### src/rtl/int_ctrl.sv
// Programmable interrupt controller: per-source edge/level latching, mask, fixed
// priority (lowest index wins), one request in service until software writes EOI.
module int_ctrl #(
    parameter int NSRC = 6
) (
    input  logic            clk,
    input  logic            reset,
    input  logic [31:2]     Addr,
    input  logic            WE,
    input  logic [31:0]     Din,
    output logic [31:0]     Dout,
    input  logic [NSRC-1:0] irq_in,
    input  logic            int_ack,
    output logic [NSRC-1:0] HWInt
);

    typedef enum logic {
        IDLE,
        SERVICE
    } state_t;

    state_t          state;
    logic [NSRC-1:0] pend;
    logic [NSRC-1:0] mask;
    logic [NSRC-1:0] mode;
    logic [NSRC-1:0] irq_prev;
    logic [2:0]      id;

    logic [NSRC-1:0] active;
    logic [NSRC-1:0] top_onehot;
    logic [NSRC-1:0] rise;
    logic [NSRC-1:0] w1c;
    logic [NSRC-1:0] ack_clr;
    logic [NSRC-1:0] pend_next;
    logic [2:0]      top_idx;
    logic            found;
    logic            take;
    logic            eoi;
    logic            unused_bits;

    assign unused_bits = ^{Addr[31:4], Din[31:NSRC]};

    always_comb begin
        active  = pend & mask;
        found   = 1'b0;
        top_idx = '0;
        for (int unsigned i = 0; i < NSRC; i++) begin
            if (active[i] && !found) begin
                found   = 1'b1;
                top_idx = 3'(i);
            end
        end
        top_onehot = found ? ({{(NSRC-1){1'b0}}, 1'b1} << top_idx) : '0;
    end

    assign take = (state == IDLE) && int_ack && found;
    assign eoi  = (state == SERVICE) && WE && (Addr[3:2] == 2'd3);

    // Edge bits: a new rising edge beats any clear in the same cycle.
    // Level bits simply track the registered input.
    always_comb begin
        rise      = irq_in & ~irq_prev;
        w1c       = (WE && (Addr[3:2] == 2'd0)) ? Din[NSRC-1:0] : '0;
        ack_clr   = take ? top_onehot : '0;
        pend_next = (mode & (rise | (pend & ~(w1c | ack_clr)))) | (~mode & irq_in);
    end

    always_comb begin
        HWInt = (state == IDLE) ? top_onehot : '0;
    end

    always_comb begin
        Dout = '0;
        case (Addr[3:2])
            2'd0: Dout = {{(32-NSRC){1'b0}}, pend};
            2'd1: Dout = {{(32-NSRC){1'b0}}, mask};
            2'd2: Dout = {{(32-NSRC){1'b0}}, mode};
            2'd3: Dout = {(state == SERVICE), 28'b0, id};
            default: Dout = '0;
        endcase
    end

    always_ff @(posedge clk) begin
        if (reset) begin
            state    <= IDLE;
            pend     <= '0;
            mask     <= '0;
            mode     <= '0;
            irq_prev <= '0;
            id       <= '0;
        end else begin
            irq_prev <= irq_in;
            pend     <= pend_next;
            if (WE && (Addr[3:2] == 2'd1)) mask <= Din[NSRC-1:0];
            if (WE && (Addr[3:2] == 2'd2)) mode <= Din[NSRC-1:0];
            case (state)
                IDLE: begin
                    if (take) begin
                        id    <= top_idx;
                        state <= SERVICE;
                    end
                end
                SERVICE: begin
                    if (eoi) state <= IDLE;
                end
                default: state <= IDLE;
            endcase
        end
    end

endmodule

### config.mk
export PLATFORM = ihp-sg13g2
export DESIGN_NAME = int_ctrl
export DESIGN_NICKNAME = d
export VERILOG_FILES = /design/src/rtl/int_ctrl.sv
export SDC_FILE = /design/constraint.sdc
export NUM_CORES = 1
export LEC_CHECK = 0
export BUFFER_PORTS_ARGS = -buffer_cell sg13g2_buf_2
export CAP_MARGIN = 10
export CORE_UTILIZATION = 45
export CTS_CLUSTER_SIZE = 8
export DETAILED_ROUTE_END_ITERATION = 12
export PLACE_DENSITY = 0.8
export SLEW_MARGIN = 20
export SYNTH_ARGS = -nofsm -noshare
export SYNTH_HDL_FRONTEND = slang
export SYNTH_SLANG_ARGS = --single-unit
### constraint.sdc
create_clock -name clk -period 2.3 [get_ports clk]
set_input_delay 0.345 -clock clk [delete_from_list [all_inputs] [get_ports clk]]
set_output_delay 0.345 -clock clk [all_outputs]
set_load 0.01 [all_outputs]
### ihp-sg13g2_excerpts/config.mk
# Some lines of ihp-sg13g2/config.mk
# The design's config.mk overrides what is set with ?=.
export DONT_USE_CELLS += \
sg13g2_lgcp_1 \
sg13g2_sighold \
sg13g2_slgcp_1 \
sg13g2_dfrbp_2
export IO_PLACER_V ?= Metal2
export IO_PLACER_H ?= Metal3
export CORE_MARGIN ?= 17.5
export PLACE_DENSITY ?= 0.65
export MIN_ROUTING_LAYER    ?= Metal2
export MAX_ROUTING_LAYER    ?= Metal5
### ihp-sg13g2_excerpts/tech.lef
# Some lines of ihp-sg13g2/lef/sg13g2_tech.lef
LAYER Metal2
  TYPE ROUTING ;
  DIRECTION VERTICAL ;
  PITCH 0.48 ;
  WIDTH 0.20 ;
END Metal2
LAYER Metal3
  TYPE ROUTING ;
  DIRECTION HORIZONTAL ;
  PITCH 0.42 ;
  WIDTH 0.20 ;
END Metal3
LAYER Metal4
  TYPE ROUTING ;
  DIRECTION VERTICAL ;
  PITCH 0.48 ;
  WIDTH 0.20 ;
END Metal4
LAYER Metal5
  TYPE ROUTING ;
  DIRECTION HORIZONTAL ;
  PITCH 0.42 ;
  WIDTH 0.20 ;
END Metal5
# Some lines of ihp-sg13g2/lef/sg13g2_stdcell.lef
SITE CoreSite
  CLASS CORE ;
  SIZE 0.48 BY 3.78 ;
END CoreSite
### ihp-sg13g2_excerpts/setRC.tcl
# Some lines of ihp-sg13g2/setRC.tcl
# kohm/um and pF/um, for estimates until the routed wires are extracted.
set_layer_rc -layer Metal2 -resistance 2.53519E-03 -capacitance 1.69121E-04
set_layer_rc -layer Metal3 -resistance 1.54329E-03 -capacitance 1.82832E-04
set_layer_rc -layer Metal4 -resistance 6.31424E-04 -capacitance 1.66454E-04
set_layer_rc -layer Metal5 -resistance 6.84051E-04 -capacitance 8.57431E-05
set_wire_rc -signal -resistance 2.07259E-03 -capacitance 1.73072E-04
set_wire_rc -clock -resistance 2.48603E-03 -capacitance 1.44812E-04
### ihp-sg13g2_excerpts/cells.lib
/* An excerpt, not the whole library; the values are those that the flow read. Cells: for some kinds
   of gate, the type with the most total area after synthesis of the first run. It also covers part
   of the worst setup path after synthesis of the first run. Delay tables are given for some arcs of
   that path. The other tables are samples, cut to their first index points. Other cells, attributes
   and tables are omitted. */
/* ihp-sg13g2/lib/sg13g2_stdcell_typ_1p20V_25C.lib */
library (sg13g2_stdcell_typ_1p20V_25C) {
  delay_model : table_lookup;
  capacitive_load_unit (1,pf);
  leakage_power_unit : "1pW";
  time_unit : "1ns";
  voltage_unit : "1V";
  nom_temperature : 25;
  nom_voltage : 1.2;
  operating_conditions (sg13g2_stdcell_typ_1p20V_25C) {
    process : 1;
    temperature : 25;
    voltage : 1.2;
  }
  lu_table_template (TIMING_DELAY_7x7ds1) {
    variable_1 : input_net_transition;
    variable_2 : total_output_net_capacitance;
  }
  power_lut_template (passive_POWER_7x1ds1) {
    variable_1 : input_transition_time;
  }
  cell (sg13g2_buf_1) {
    area : 7.2576;
    cell_leakage_power : 110.317;
    pin (X) {
      direction : "output";
      function : "A";
    }
    pin (A) {
      direction : "input";
      capacitance : 0.00226339;
    }
  }
  cell (sg13g2_buf_2) {
    area : 9.072;
    pin (X) {
      direction : "output";
      function : "A";
      timing () {
        related_pin : "A";
        timing_sense : positive_unate;
        timing_type : combinational;
        cell_rise (TIMING_DELAY_7x7ds1) {
          index_1 ("0.0186, 0.0966, 0.174, 0.3294, 0.6408, 1.263, 2.5074");
          index_2 ("0.001, 0.0468, 0.078, 0.1296, 0.216, 0.36, 0.6");
          values ( \
            "0.0560683, 0.126202, 0.169967, 0.241918, 0.362315, 0.562233, 0.895548", \
            "0.0935084, 0.164723, 0.20844, 0.280341, 0.400506, 0.601202, 0.934418", \
            "0.117733, 0.190429, 0.234213, 0.306203, 0.42641, 0.626761, 0.960431", \
            "0.152792, 0.229717, 0.272788, 0.344359, 0.46425, 0.664215, 0.997503", \
            "0.200937, 0.287749, 0.330368, 0.401223, 0.520785, 0.719891, 1.05289", \
            "0.26609, 0.368462, 0.411913, 0.48229, 0.601108, 0.800279, 1.13212", \
            "0.354724, 0.48041, 0.528316, 0.600564, 0.719995, 0.917843, 1.24889" \
          );
        }
      }
    }
    pin (A) {
      direction : "input";
      capacitance : 0.00261926;
    }
  }
  cell (sg13g2_dfrbpq_1) {
    area : 48.9888;
    cell_leakage_power : 510.516;
    pin (Q) {
      direction : "output";
      function : "IQ";
    }
    pin (CLK) {
      direction : "input";
      capacitance : 0.00276968;
      internal_power () {
        rise_power (passive_POWER_7x1ds1) {
          index_1 ("0.0186, 0.0966, 0.174");
          values ( \
            "0.0110468, 0.0106605, 0.0106869" \
          );
        }
      }
    }
    pin (D) {
      direction : "input";
      capacitance : 0.00141962;
    }
    pin (RESET_B) {
      direction : "input";
      capacitance : 0.00508666;
    }
    ff (IQ,IQN) {
      clear : "RESET_B'";
      clocked_on : "CLK";
      next_state : "D";
    }
  }
  cell (sg13g2_nand2_1) {
    area : 7.2576;
    cell_leakage_power : 81.2456;
    pin (Y) {
      direction : "output";
      function : "!(A*B)";
      timing () {
        related_pin : "B";
        timing_sense : negative_unate;
        timing_type : combinational;
        cell_fall (TIMING_DELAY_7x7ds1) {
          index_1 ("0.0186, 0.0966, 0.174, 0.3294, 0.6408, 1.263, 2.5074");
          index_2 ("0.001, 0.0234, 0.039, 0.0648, 0.108, 0.18, 0.3");
          values ( \
            "0.0350609, 0.128175, 0.191859, 0.297118, 0.473446, 0.766725, 1.25585", \
            "0.0596944, 0.16506, 0.229528, 0.335047, 0.5114, 0.805367, 1.2942", \
            "0.0739712, 0.196359, 0.264002, 0.370969, 0.547623, 0.84148, 1.33094", \
            "0.0923331, 0.247586, 0.323694, 0.43819, 0.618674, 0.913244, 1.40263", \
            "0.116725, 0.327295, 0.421046, 0.55329, 0.750662, 1.05624, 1.54838", \
            "0.151386, 0.445147, 0.56843, 0.735453, 0.970356, 1.31214, 1.83084", \
            "0.202186, 0.606791, 0.781096, 1.00635, 1.30755, 1.72415, 2.31785" \
          );
        }
      }
    }
    pin (A) {
      direction : "input";
      capacitance : 0.00288593;
    }
    pin (B) {
      direction : "input";
      capacitance : 0.00297812;
    }
  }
  cell (sg13g2_nor2b_1) {
    area : 9.072;
    pin (Y) {
      direction : "output";
      function : "!(A+!B_N)";
      timing () {
        related_pin : "A";
        timing_sense : negative_unate;
        timing_type : combinational;
        cell_rise (TIMING_DELAY_7x7ds1) {
          index_1 ("0.0186, 0.0966, 0.174, 0.3294, 0.6408, 1.263, 2.5074");
          index_2 ("0.001, 0.0234, 0.039, 0.0648, 0.108, 0.18, 0.3");
          values ( \
            "0.035322, 0.168088, 0.258256, 0.406608, 0.655046, 1.06863, 1.75833", \
            "0.0582541, 0.20336, 0.293643, 0.442558, 0.691437, 1.1055, 1.79641", \
            "0.0706163, 0.236802, 0.328509, 0.477004, 0.725775, 1.13966, 1.83025", \
            "0.0874777, 0.29499, 0.396034, 0.549591, 0.798989, 1.21307, 1.90281", \
            "0.110197, 0.382883, 0.507566, 0.682776, 0.945476, 1.363, 2.05223", \
            "0.139934, 0.503086, 0.664438, 0.88547, 1.19399, 1.64713, 2.34657", \
            "0.178388, 0.659803, 0.878622, 1.17002, 1.56731, 2.11396, 2.89765" \
          );
        }
      }
    }
    pin (A) {
      direction : "input";
      capacitance : 0.00292348;
    }
    pin (B_N) {
      direction : "input";
      capacitance : 0.00226593;
    }
  }
}
# Word level (Yosys, flattened, before mapping)
# Index checks and enable logic that the tools add are counted.
[totals]
regBits = 28
in_bits = 72
output_inout_bits = 38
wordCells = 60
[classes]
n_eq_ne = 3
shift = 1
mux = 19
bitwise_logic = 12
reduce_logical = 19
[ops]
columns = ["operator", "n"]
rows = [
  ["$pmux W32 S4", 1],
  ["$and A6 B6 Y6", 5],
  ["$mux W6", 4],
  ["$not A6 Y6", 3],
  ["$or A6 B6 Y6", 3],
  ["$logic_and A1 B1 Y1", 12],
  ["$mux W1", 9],
  ["$mux W3", 3],
  ["$shl A1 B3 Y6 const A", 1],
  ["$logic_not A1 Y1", 5],
  ["$eq A2 B2 Y1 const B", 2],
  ["$eq A2 B1 Y1 const B", 1],
  ["$logic_not A2 Y1", 1],
  ["$mux W2", 1],
  ["$pmux W1 S2", 1],
  ["$reduce_and A2 Y1", 1],
  ["$not A1 Y1", 1],
]

# Longest topological paths before layout
# Gate-level depths: netlist of the first run.
[depth]
word_depth = 26
depth_mapped = 6
ltp_nobuf = 4

# Least setup slack after synthesis of the first run
# Ideal clock, no wire load.
[synth_timing]
path_type = "input port to output port"
startpoint = "input Addr[3] (netlist bit)"
endpoint = "output Dout[3]"
t_arrival_ns = 0.719
t_required_ns = 1.955
path_slack_ns = 1.236
cell_stages = 5
n_path_buf = 2
path_cell_list = "buf_4 > nor2b_1 > buf_2 > nand2_1 > o21ai_1"
[synth_via]
elab_chain_len = 2
elab_cells_between_ends = 5
cone_classes = "eq/ne (3); mux (1); reduce/logical (1)"
[synth_rtl]
columns = ["item", "line_no", "text"]
rows = [
  ["from (decl)", "8", "input logic [31:2] Addr,"],
  ["$eq A2 B2 Y1 (tied with other cells)", "74", "case (Addr[3:2])"],
  ["$pmux W32 S4 (*)", "74", ""],
  ["to (decl)", "11", "output logic [31:0] Dout,"],
]
# Every way passes the cells marked *; elsewhere a longest branch is shown, timed or not. The select of a mux whose other input is x is not followed.

# Worst setup path in the final report of the first run
[layout_timing]
startpoint = "register mask[0]"
endpoint = "output HWInt[3]"
[layout_via]
elab_chain_len = 20
elab_cells_between_ends = 25
cone_classes = "shift (1); mux (13); bitwise (1); reduce/logical (10)"
[layout_rtl]
columns = ["item", "line_no", "text"]
rows = [
  ["from (decl)", "24", "logic [NSRC-1:0] mask;"],
  ["from (signal assigned)", "94", "if (WE && (Addr[3:2] == 2'd1)) mask <= Din[NSRC-1:0];"],
  ["$and A6 B6 Y6 (*)", "44", "active = pend & mask;"],
  ["$mux W1 (*)", "48", "if (active[i] && !found) begin"],
  ["$logic_not A1 Y1", "48", ""],
  ["$logic_and A1 B1 Y1", "48", ""],
  ["$mux W1", "48", ""],
  ["$logic_not A1 Y1", "48", ""],
  ["$logic_and A1 B1 Y1", "48", ""],
  ["$mux W1", "48", ""],
  ["[... 4 more ...]", "n/a", ""],
  ["$logic_and A1 B1 Y1", "48", ""],
  ["$mux W1", "48", ""],
  ["$logic_not A1 Y1", "48", ""],
  ["$logic_and A1 B1 Y1", "48", ""],
  ["$mux W3", "48", ""],
  ["$shl A1 B3 Y6", "53", "top_onehot = found ? ({{(NSRC-1){1'b0}}, 1'b1} << top_idx) : '0;"],
  ["$mux W6 (*)", "53", ""],
  ["$mux W6 (*)", "69", "HWInt = (state == IDLE) ? top_onehot : '0;"],
  ["to (decl)", "14", "output logic [NSRC-1:0] HWInt"],
]
# Every way passes the cells marked *; elsewhere a longest branch is shown, timed or not.

# The excerpt's cells in the synthesized netlist of the first run
[synth_cells_by_type]
columns = ["cell", "n", "area_um2"]
rows = [
  ["dfrbpq_1", 28, 1371.7],
  ["buf_1", 27, 196.0],
  ["nand2_1", 23, 166.9],
  ["nor2b_1", 15, 136.1],
  ["buf_2", 3, 27.2],
  ["other types (22)", 95, 1132.1],
  ["total", 191, 3029.9],
]

# Worst setup path after synthesis of the first run, arc by arc
# Ideal clock, no wire load.
[synth_launch]
path_type = "input port to output port"
input_arrival_ns = 0.3450
[synth_path_arcs]
columns = ["cell", "arc", "edge_in_out", "input_slew_ns", "fanout", "load_pF", "arc_delay_ns"]
rows = [
  ["buf_4", "A->X", "fall->fall", 0.0000, 10, 0.0363, 0.0779],
  ["nor2b_1", "A->Y", "fall->rise", 0.0416, 1, 0.0027, 0.0522],
  ["buf_2", "A->X", "rise->rise", 0.0456, 10, 0.0310, 0.1152],
  ["nand2_1", "B->Y", "rise->fall", 0.0738, 1, 0.0031, 0.0621],
  ["o21ai_1", "B1->Y", "fall->rise", 0.0419, 1, 0.0100, 0.0669],
]
[synth_capture]
t_arrival_ns = 0.7193
t_required_ns = 1.9550
path_slack_ns = 1.2357

==> results of run 1 <==
[per-stage QoR]
step / hold WS [ns] / utilization / setup WS [ns]
after floorplan: 0.279 / - / 1.24
after global placement: 0.300 / 0.531 / 0.902
after detailed placement: 0.302 / 0.531 / 0.875
after CTS: 0.299 / 0.542 / 0.831
after global routing: 0.292 / 0.542 / 0.752
final: 0.301 / 0.542 / 0.840
[cell type report]
type                       count  share of cell area
sequential                    28               0.391
multi-input combinational    122               0.375
tie                           53               0.110
timing repair buffer          39              0.0961
clock buffer                   5              0.0207
inverter                       5             0.00827
[flip-flops by register name, summed over array words and instances (netlist names)]
register / flops
pend: 6
irq_prev: 6
mode: 6
id: 3
state: 1
mask: 6
[how the worst min path moves through the flow]
| stage | from | end | cells after the start |
|---|---|---|---|
| global placement | id[2]$_SDFFE_PP0P_ | id[2]$_SDFFE_PP0P_ | 2 |
| finish | irq_in[4] | irq_prev[4]$_SDFF_PP0_ | 2 |
| detailed placement | id[0]$_SDFFE_PP0P_ | id[0]$_SDFFE_PP0P_ | 2 |
| global route | irq_in[4] | irq_prev[4]$_SDFF_PP0_ | 2 |
| CTS | irq_in[4] | irq_prev[4]$_SDFF_PP0_ | 2 |
| floorplan | id[0]$_SDFFE_PP0P_ | id[0]$_SDFFE_PP0P_ | 2 |
[worst max-delay path, delay by kind of cell (launching register included)]
kind | cells | cell delay (ns)
AO/OA/AOI/OAI | 1 | 0.24
buffers and inverters | 1 | 0.10
flip-flops | 1 | 0.22
AND/OR/NAND/NOR | 3 | 0.35
[per-layer routing]
layer / vias to the layer above / share of wire
Metal1: 727 / -
Metal2: 609 / 0.57
Metal3: 40 / 0.40
Metal4: 0 / 0.029
Metal5: - / 0
[cell families after synthesis]
family,count (synthesis),synth area share
AOI/OAI and AO/OA,34,0.122
buffers and inverters,39,0.108
DFF,28,0.453
muxes,9,0.0737
other,2,0.00479
and+or+nand+nor,79,0.238
[cell usage in the layout, fill, tap and decap left out, drive strengths merged]
cell / netlist / routed
nand4: 1 / 1
buf: 34 / 44
a21o: 8 / 8
nor3: 4 / 4
tiehi: 1 / 28
nand2b: 3 / 3
nor2b: 15 / 15
nand3b: 7 / 7
and2: 9 / 9
a22oi: 3 / 3
tielo: 1 / 25
nand2: 23 / 23
nand3: 11 / 11
o21ai: 3 / 3
and3: 3 / 3
mux2: 6 / 6
inv: 5 / 5
a21oi: 15 / 15
mux4: 3 / 3
a221oi: 5 / 5
nor2: 3 / 3
dfrbpq: 28 / 28
[power by group]
part / internal, uW / total, uW / switching, uW
clock network: 80.5 / 182 / 101
logic: 38.6 / 90.6 / 52.0
registers: 678 / 688 / 10.3
==> flow_summary.ini, run 1 <==
[run_status]
outcome = complete, no violations

[layout]
fillers = 390
register_area_um2 = 1370
syn2layout_area_growth_pct = 15.9
diodes = 0
layout.nets = 326
final_design_area_no_fill_um2 = 3510
finalNonFillerCells = 252
multi_input_area_um2 = 1320
final_layout_size_suffix_gt1_frac = 0.151

[timing]
rsz0062_at_grt = false
final_max_slew_viol_count = 0
finalCritPeriodShare = 0.635
fin_skew_ns = 0.00331
timing.fmax_ghz = 0.685
finalSetupTns_ns = 0
finalSetupViolations = 0
timing.slew.headroom = 0.851
period_minus_slack_ns = 1.46
drv_fanout = 0
worst_slew_pin_slew_ns = 0.374
hold_viol_final = 0

[power_and_ir_drop]
power.leakage_uw = 0.195
p_total_uw = 960
ir_worst_vdd_mv = 2.45
cellPowerDensity_nw_per_um2 = 274

[global_route]
antenna_found_initial = 0
grt_pass1_vias = 1496
gr-total-overflow = 0
grtUsagemetal3 = 0.0899
grt_usage = 0.0631
grt_max_degree = 9
grt_pass1_wl_um = 9630
grt_use_metal2 = 0.173
grt.busiest_layer = Metal2
use_metal4 = 0

[die]
num_rows = 21
io_pins = 110
dieArea_um2 = 13700
start_util = 0.468
die_w_um = 117
core_um2 = 6480
taps = 0
chipHeight_um = 117

[clock_tree]
numCtsBuffers = 5
cts_tree = done
clk_pin_slew_ns = 0.05
post_cts.repair.setup_buffers = 0
worstSkewPairLatency_ns = 0.20
clockRootBuffer = buf_4
cts_hold_repair.buffers = 0
cts.sinks = 28
cts_htree_levels = 2
cts.repair.resized = 0
cts_buffer_depth = 2

[place]
portBuffers = 30
placed_cells = 247
place_hpwl_um = 4750
placed_area_um2 = 3440
gp_congestion = 0.485

[yosys]
yosysWarnings = 1
synthTopCellsByArea = dfrbpq_1, buf_1, nand2_1
ys_seq_elements = 28
yosysMostFrequentCell = dfrbpq_1
ys_top_cells_by_count = dfrbpq_1, buf_1, nand2_1
synthesis.area_um2 = 3030
dominantRegCellSynth = dfrbpq_1
synth_area_leader_cell = dfrbpq_1
synth_top_cell_area_share = 0.453
synthCells = 191
syn_avg_cell_area_um2 = 15.9
synth.distinct_cells = 27
yosysSeqAreaShare = 0.453

[critical_path]
worstPathCellList = a22oi_1, and2_1, nand3_1, nor2_1, buf_2
cp-start-kind = flop
r2r_slack_ns = 1.24
reg2reg_to = pend[4]$_SDFF_PP0_
cpPeakStageDelay_ns = 0.24
setup.worst_path.end = HWInt[3]
worstPathMaxFanout = 7
reg2reg_depth = 5
crit_required_ns = 1.96
rr_startpoint = state$_SDFF_PP0_
cpMaxStageDelayCell = a22oi_1
crit_type = reg -> out
arrival_ns = 1.12
startpoint = mask[0]$_SDFFE_PP0P_
endpoint_kind = primary output

[drt]
num_vias = 1376
wl_per_cell_um = 23.6
drt_pass1_iterations = 4
wl_metal3_um = 2380
vias_per_cell = 5.46
initialDrtViolationCount = 88
drcViolationCount = 0
drt_wl_total_um = 5940
wl_metal4_um = 175
wl_metal2_um = 3380
ant_nets = 0

[flow_run]
cap_viol_max_count = 0

[hold_path]
hp-class = in -> reg
Power figures use the tool's default switching activity.
==> inputs of run 2 (changes only) <==
--- a/config.mk
+++ b/config.mk
@@ -7,10 +7,10 @@
 export LEC_CHECK = 0
 export BUFFER_PORTS_ARGS = -buffer_cell sg13g2_buf_2
 export CAP_MARGIN = 10
-export CORE_UTILIZATION = 45
+export CORE_UTILIZATION = 41
 export CTS_CLUSTER_SIZE = 8
 export DETAILED_ROUTE_END_ITERATION = 12
-export PLACE_DENSITY = 0.8
+export PLACE_DENSITY = 0.76
 export SLEW_MARGIN = 20
 export SYNTH_ARGS = -nofsm -noshare
 export SYNTH_HDL_FRONTEND = slang
==> constraint.sdc (replaced) <==
create_clock -name clk -period 1.3 [get_ports clk]
set_input_delay 0.195 -clock clk [delete_from_list [all_inputs] [get_ports clk]]
set_output_delay 0.195 -clock clk [all_outputs]
set_load 0.01 [all_outputs]
==> flow_summary.ini, run 2 (synthesis results as in run 1) <==
[run_status]
outcome = complete, no violations

[drt]
drt_pass1_iterations = 4
vias_per_cell = 5.22
ant_nets = 0
wl_per_cell_um = 22.7
drcViolationCount = 0
drt_wl_total_um = 5890
wl_metal3_um = 2620
wl_metal4_um = 154
num_vias = 1353
wl_metal2_um = 3100
initialDrtViolationCount = 77

[layout]
syn2layout_area_growth_pct = 18.0
layout_commonest_cell = buf_2
diodes = 0
final_cell_mix = buf_2, dfrbpq_1, tiehi
layout.nets = 333
final_layout_size_suffix_gt1_frac = 0.166

[timing]
finalCritPeriodShare = 0.940
finalSetupViolations = 0
timing.slew.headroom = 0.856
rsz0062_at_grt = true
fin_skew_ns = 0.00370
period_minus_slack_ns = 1.22
hold_ws_ns = 0.157
timing.fmax_ghz = 0.818
hold_viol_final = 0
worst_slew_pin_slew_ns = 0.360
drv_fanout = 0
finalSetupTns_ns = 0
final_max_slew_viol_count = 0

[die]
die_w_um = 121
chipHeight_um = 121
taps = 0
start_util = 0.426
core_um2 = 7110
dieArea_um2 = 14600
io_pins = 110
num_rows = 22

[clock_tree]
clockRootBuffer = buf_4
cts_tree = done
clk_pin_slew_ns = 0.05
numCtsBuffers = 5
worstSkewPairLatency_ns = 0.19
cts_htree_levels = 2
cts.sinks = 28
cts_buffer_depth = 2

[place]
portBuffers = 30
place_hpwl_um = 4740
gp_congestion = 0.490

[global_route]
grt_pass1_vias = 1429
gr-total-overflow = 0
grt_pass1_wl_um = 9090
antenna_found_initial = 0
grt_max_degree = 9
grt_usage = 0.0558

[critical_path]
worstPathMaxFanout = 4
arrival_ns = 1.03
endpoint_kind = primary output
cp-start-kind = flop
crit_type = reg -> out
crit_required_ns = 1.11

[power_and_ir_drop]
ir_worst_vdd_mv = 9.34
p_total_uw = 1700
power.leakage_uw = 0.234
cellPowerDensity_nw_per_um2 = 475

[flow_run]
cap_viol_max_count = 0

[hold_path]
hp-class = in -> reg
## run 2: cell count changes in the layout (fill, tap and decap cells not counted), sizes merged
| cell | before | now |
|---|---|---|
| buf | 44 | 51 |
## run 2: path summary, 6_finish.rpt
path,start,endpoint,cells past startpoint,slack (ns)
worst min register to register,id[0]$_SDFFE_PP0P_,id[0]$_SDFFE_PP0P_,2,0.31
worst max register to register,pend[3]$_SDFF_PP0_,pend[0]$_SDFF_PP0_,5,0.24
worst max-delay path,pend[0]$_SDFF_PP0_,HWInt[3],5,0.08
worst min-delay path,reset,mode[3]$_SDFFE_PP0P_,2,0.16
## run 2: layer usage
layer / up-vias / share of wire / global-route usage
Metal5: - / 0.0036 / 0
Metal3: 27 / 0.44 / 0.0909
Metal1: 742 / - / -
Metal4: 2 / 0.026 / 0
Metal2: 582 / 0.53 / 0.137
## run 2: layout make-up
class                      count  area (um2)
tie                           53         385
timing repair buffer          46         394
inverter                       5        29.0
clock buffer                   5        72.6
sequential                    28        1370
fill                         420        3530
multi-input combinational    122        1320
## run 2: through the flow
stage                     std cells   util  instance area (um2)  worst slack (ns)
after floorplan                 242      -                 3400             0.416
after global placement          251  0.489                 3470            0.0954
after detailed placement        251  0.489                 3470            0.0942
after CTS                       256  0.499                 3540           0.00502
after global routing            259  0.503                 3570           -0.0321
final                           259  0.503                 3570            0.0779
## run 2: report_power, final
group          internal [uW]  total [uW]  switching (uW)
Combinational           71.5         164            92.6
Clock                    142         315             173
Sequential              1200        1220            18.5
Total                   1410        1700             284
## run 2: worst max-delay path, cell delays in order (launching register included)
cell and delay [ns]:
dfrbpq_1 0.21, a22oi_1 0.19, and2_1 0.16, nand3_1 0.09, nor2_1 0.09, buf_2 0.10
## run 2: repair_timing
action | in CTS | in global routing
hold buffers | 0 | 0
gates resized for setup | 0 | 3
endpoints found under the setup margin | 0 | 4
setup buffers | 0 | 3
==> inputs of run 3 (changes only) <==
--- a/config.mk
+++ b/config.mk
@@ -10,7 +10,7 @@
 export CORE_UTILIZATION = 41
 export CTS_CLUSTER_SIZE = 8
 export DETAILED_ROUTE_END_ITERATION = 12
-export PLACE_DENSITY = 0.76
+export PLACE_DENSITY_LB_ADDON = 0.25
 export SLEW_MARGIN = 20
 export SYNTH_ARGS = -nofsm -noshare
 export SYNTH_HDL_FRONTEND = slang
==> flow_summary.ini, run 3 (synthesis results as in run 1) <==
[global_route]
gr-total-overflow = 0
grt_pass1_vias = 1407
grt_usage = 0.0572
grt_max_degree = 9
grt_pass1_wl_um = 9090
antenna_found_initial = 0

[drt]
drt_wl_total_um = 5960
drcViolationCount = 0
wl_metal2_um = 3110
ant_nets = 0
initialDrtViolationCount = 99
num_vias = 1332
wl_per_cell_um = 22.8
drt_pass1_iterations = 4
top_layer_used = Metal4
wl_metal3_um = 2750
wl_metal4_um = 93
vias_per_cell = 5.10

[clock_tree]
clk_pin_slew_ns = 0.05
numCtsBuffers = 5
cts.repair.resized = 0
cts_hold_repair.buffers = 0
clockRootBuffer = buf_4
cts_tree = done
worstSkewPairLatency_ns = 0.20
cts_htree_levels = 2
cts.sinks = 28
cts_buffer_depth = 2

[power_and_ir_drop]
power.leakage_uw = 0.229
p_total_uw = 1700
ir_worst_vdd_mv = 8.00
cellPowerDensity_nw_per_um2 = 476

[timing]
timing.fmax_ghz = 0.822
timing.slew.headroom = 0.886
period_minus_slack_ns = 1.22
hold_viol_final = 0
worst_slew_pin_slew_ns = 0.285
finalSetupViolations = 0
rsz0062_at_grt = false
finalCritPeriodShare = 0.936
finalSetupTns_ns = 0
fin_skew_ns = 0.00226
drv_fanout = 0
final_max_slew_viol_count = 0

[place]
gp_congestion = 0.480
portBuffers = 30
place_hpwl_um = 4780
placed_cells = 254

[die]
core_um2 = 7110
die_w_um = 121
num_rows = 22
dieArea_um2 = 14600
chipHeight_um = 121
start_util = 0.426
taps = 0
io_pins = 110

[layout]
layout_commonest_cell = buf_2
layout.nets = 335
final_layout_size_suffix_gt1_frac = 0.153
diodes = 0
final_cell_mix = buf_2, dfrbpq_1, tiehi
syn2layout_area_growth_pct = 18.1
finalNonFillerCells = 261

[critical_path]
endpoint_kind = primary output
worstPathMaxFanout = 6
cpMostUsedCell = buf_2
arrival_ns = 1.02
cp-start-kind = flop
crit_type = reg -> out
cpPeakStageDelay_ns = 0.21
cpMaxStageDelayCell = dfrbpq_1
crit_required_ns = 1.11
worstPathCellList = a22oi_1, buf_2, nand2_1, nor3_1, buf_2

[hold_path]
hp-class = in -> reg

[run_status]
outcome = complete, no violations

[flow_run]
cap_viol_max_count = 0
-- run 3: final cells by class --
type / count / area, um2
tie cells: 53 / 385
flip-flops and latches: 28 / 1370
inverters: 5 / 29.0
fillers: 440 / 3530
multi-input cells: 122 / 1320
repair buffers: 48 / 406
clock buffers: 5 / 72.6
-- run 3: path summary, 6_finish.rpt --
kind | startpoint | to | slack (ns) | cells past startpoint
worst max-delay path | mask[1]$_SDFFE_PP0P_ | HWInt[5] | 0.08 | 5
worst min register to register | id[0]$_SDFFE_PP0P_ | id[0]$_SDFFE_PP0P_ | 0.31 | 2
worst min-delay path | irq_in[5] | irq_prev[5]$_SDFF_PP0_ | 0.16 | 2
worst max register to register | mask[1]$_SDFFE_PP0P_ | pend[4]$_SDFF_PP0_ | 0.28 | 6
-- run 3: metrics by stage --
step	util	setup WS [ns]	instance area [um2]	hold slack (ns)
after global routing	0.504	0.0195	3580	0.141
after floorplan	-	0.416	3400	0.279
after detailed placement	0.491	0.175	3490	0.298
after CTS	0.502	0.0317	3560	0.150
after global placement	0.491	0.172	3490	0.295
final	0.504	0.0838	3580	0.157
-- run 3: what timing repair did --
item,CTS,global route
endpoints found under the hold margin,0,0
setup endpoints to repair,0,4
setup buffers,0,2
-- run 3: power by group --
| part | total (uW) | internal, uW | switching, uW |
|---|---|---|---|
| logic | 165 | 71.9 | 92.9 |
| registers | 1220 | 1200 | 17.9 |
| clock network | 321 | 143 | 179 |
| total | 1700 | 1410 | 289 |
-- run 3: worst max-delay path, delay by kind of cell (launching register included) --
kind	cells	cell delay, ns
flops	1	0.21
buf+inv	2	0.26
simple gates	2	0.23
compound gates	1	0.13
-- run 3: per-layer routing --
layer   global-route usage  vias up
Metal5                   0        -
Metal1                   -      744
Metal2               0.143      570
Metal4                   0        0
Metal3              0.0914       18
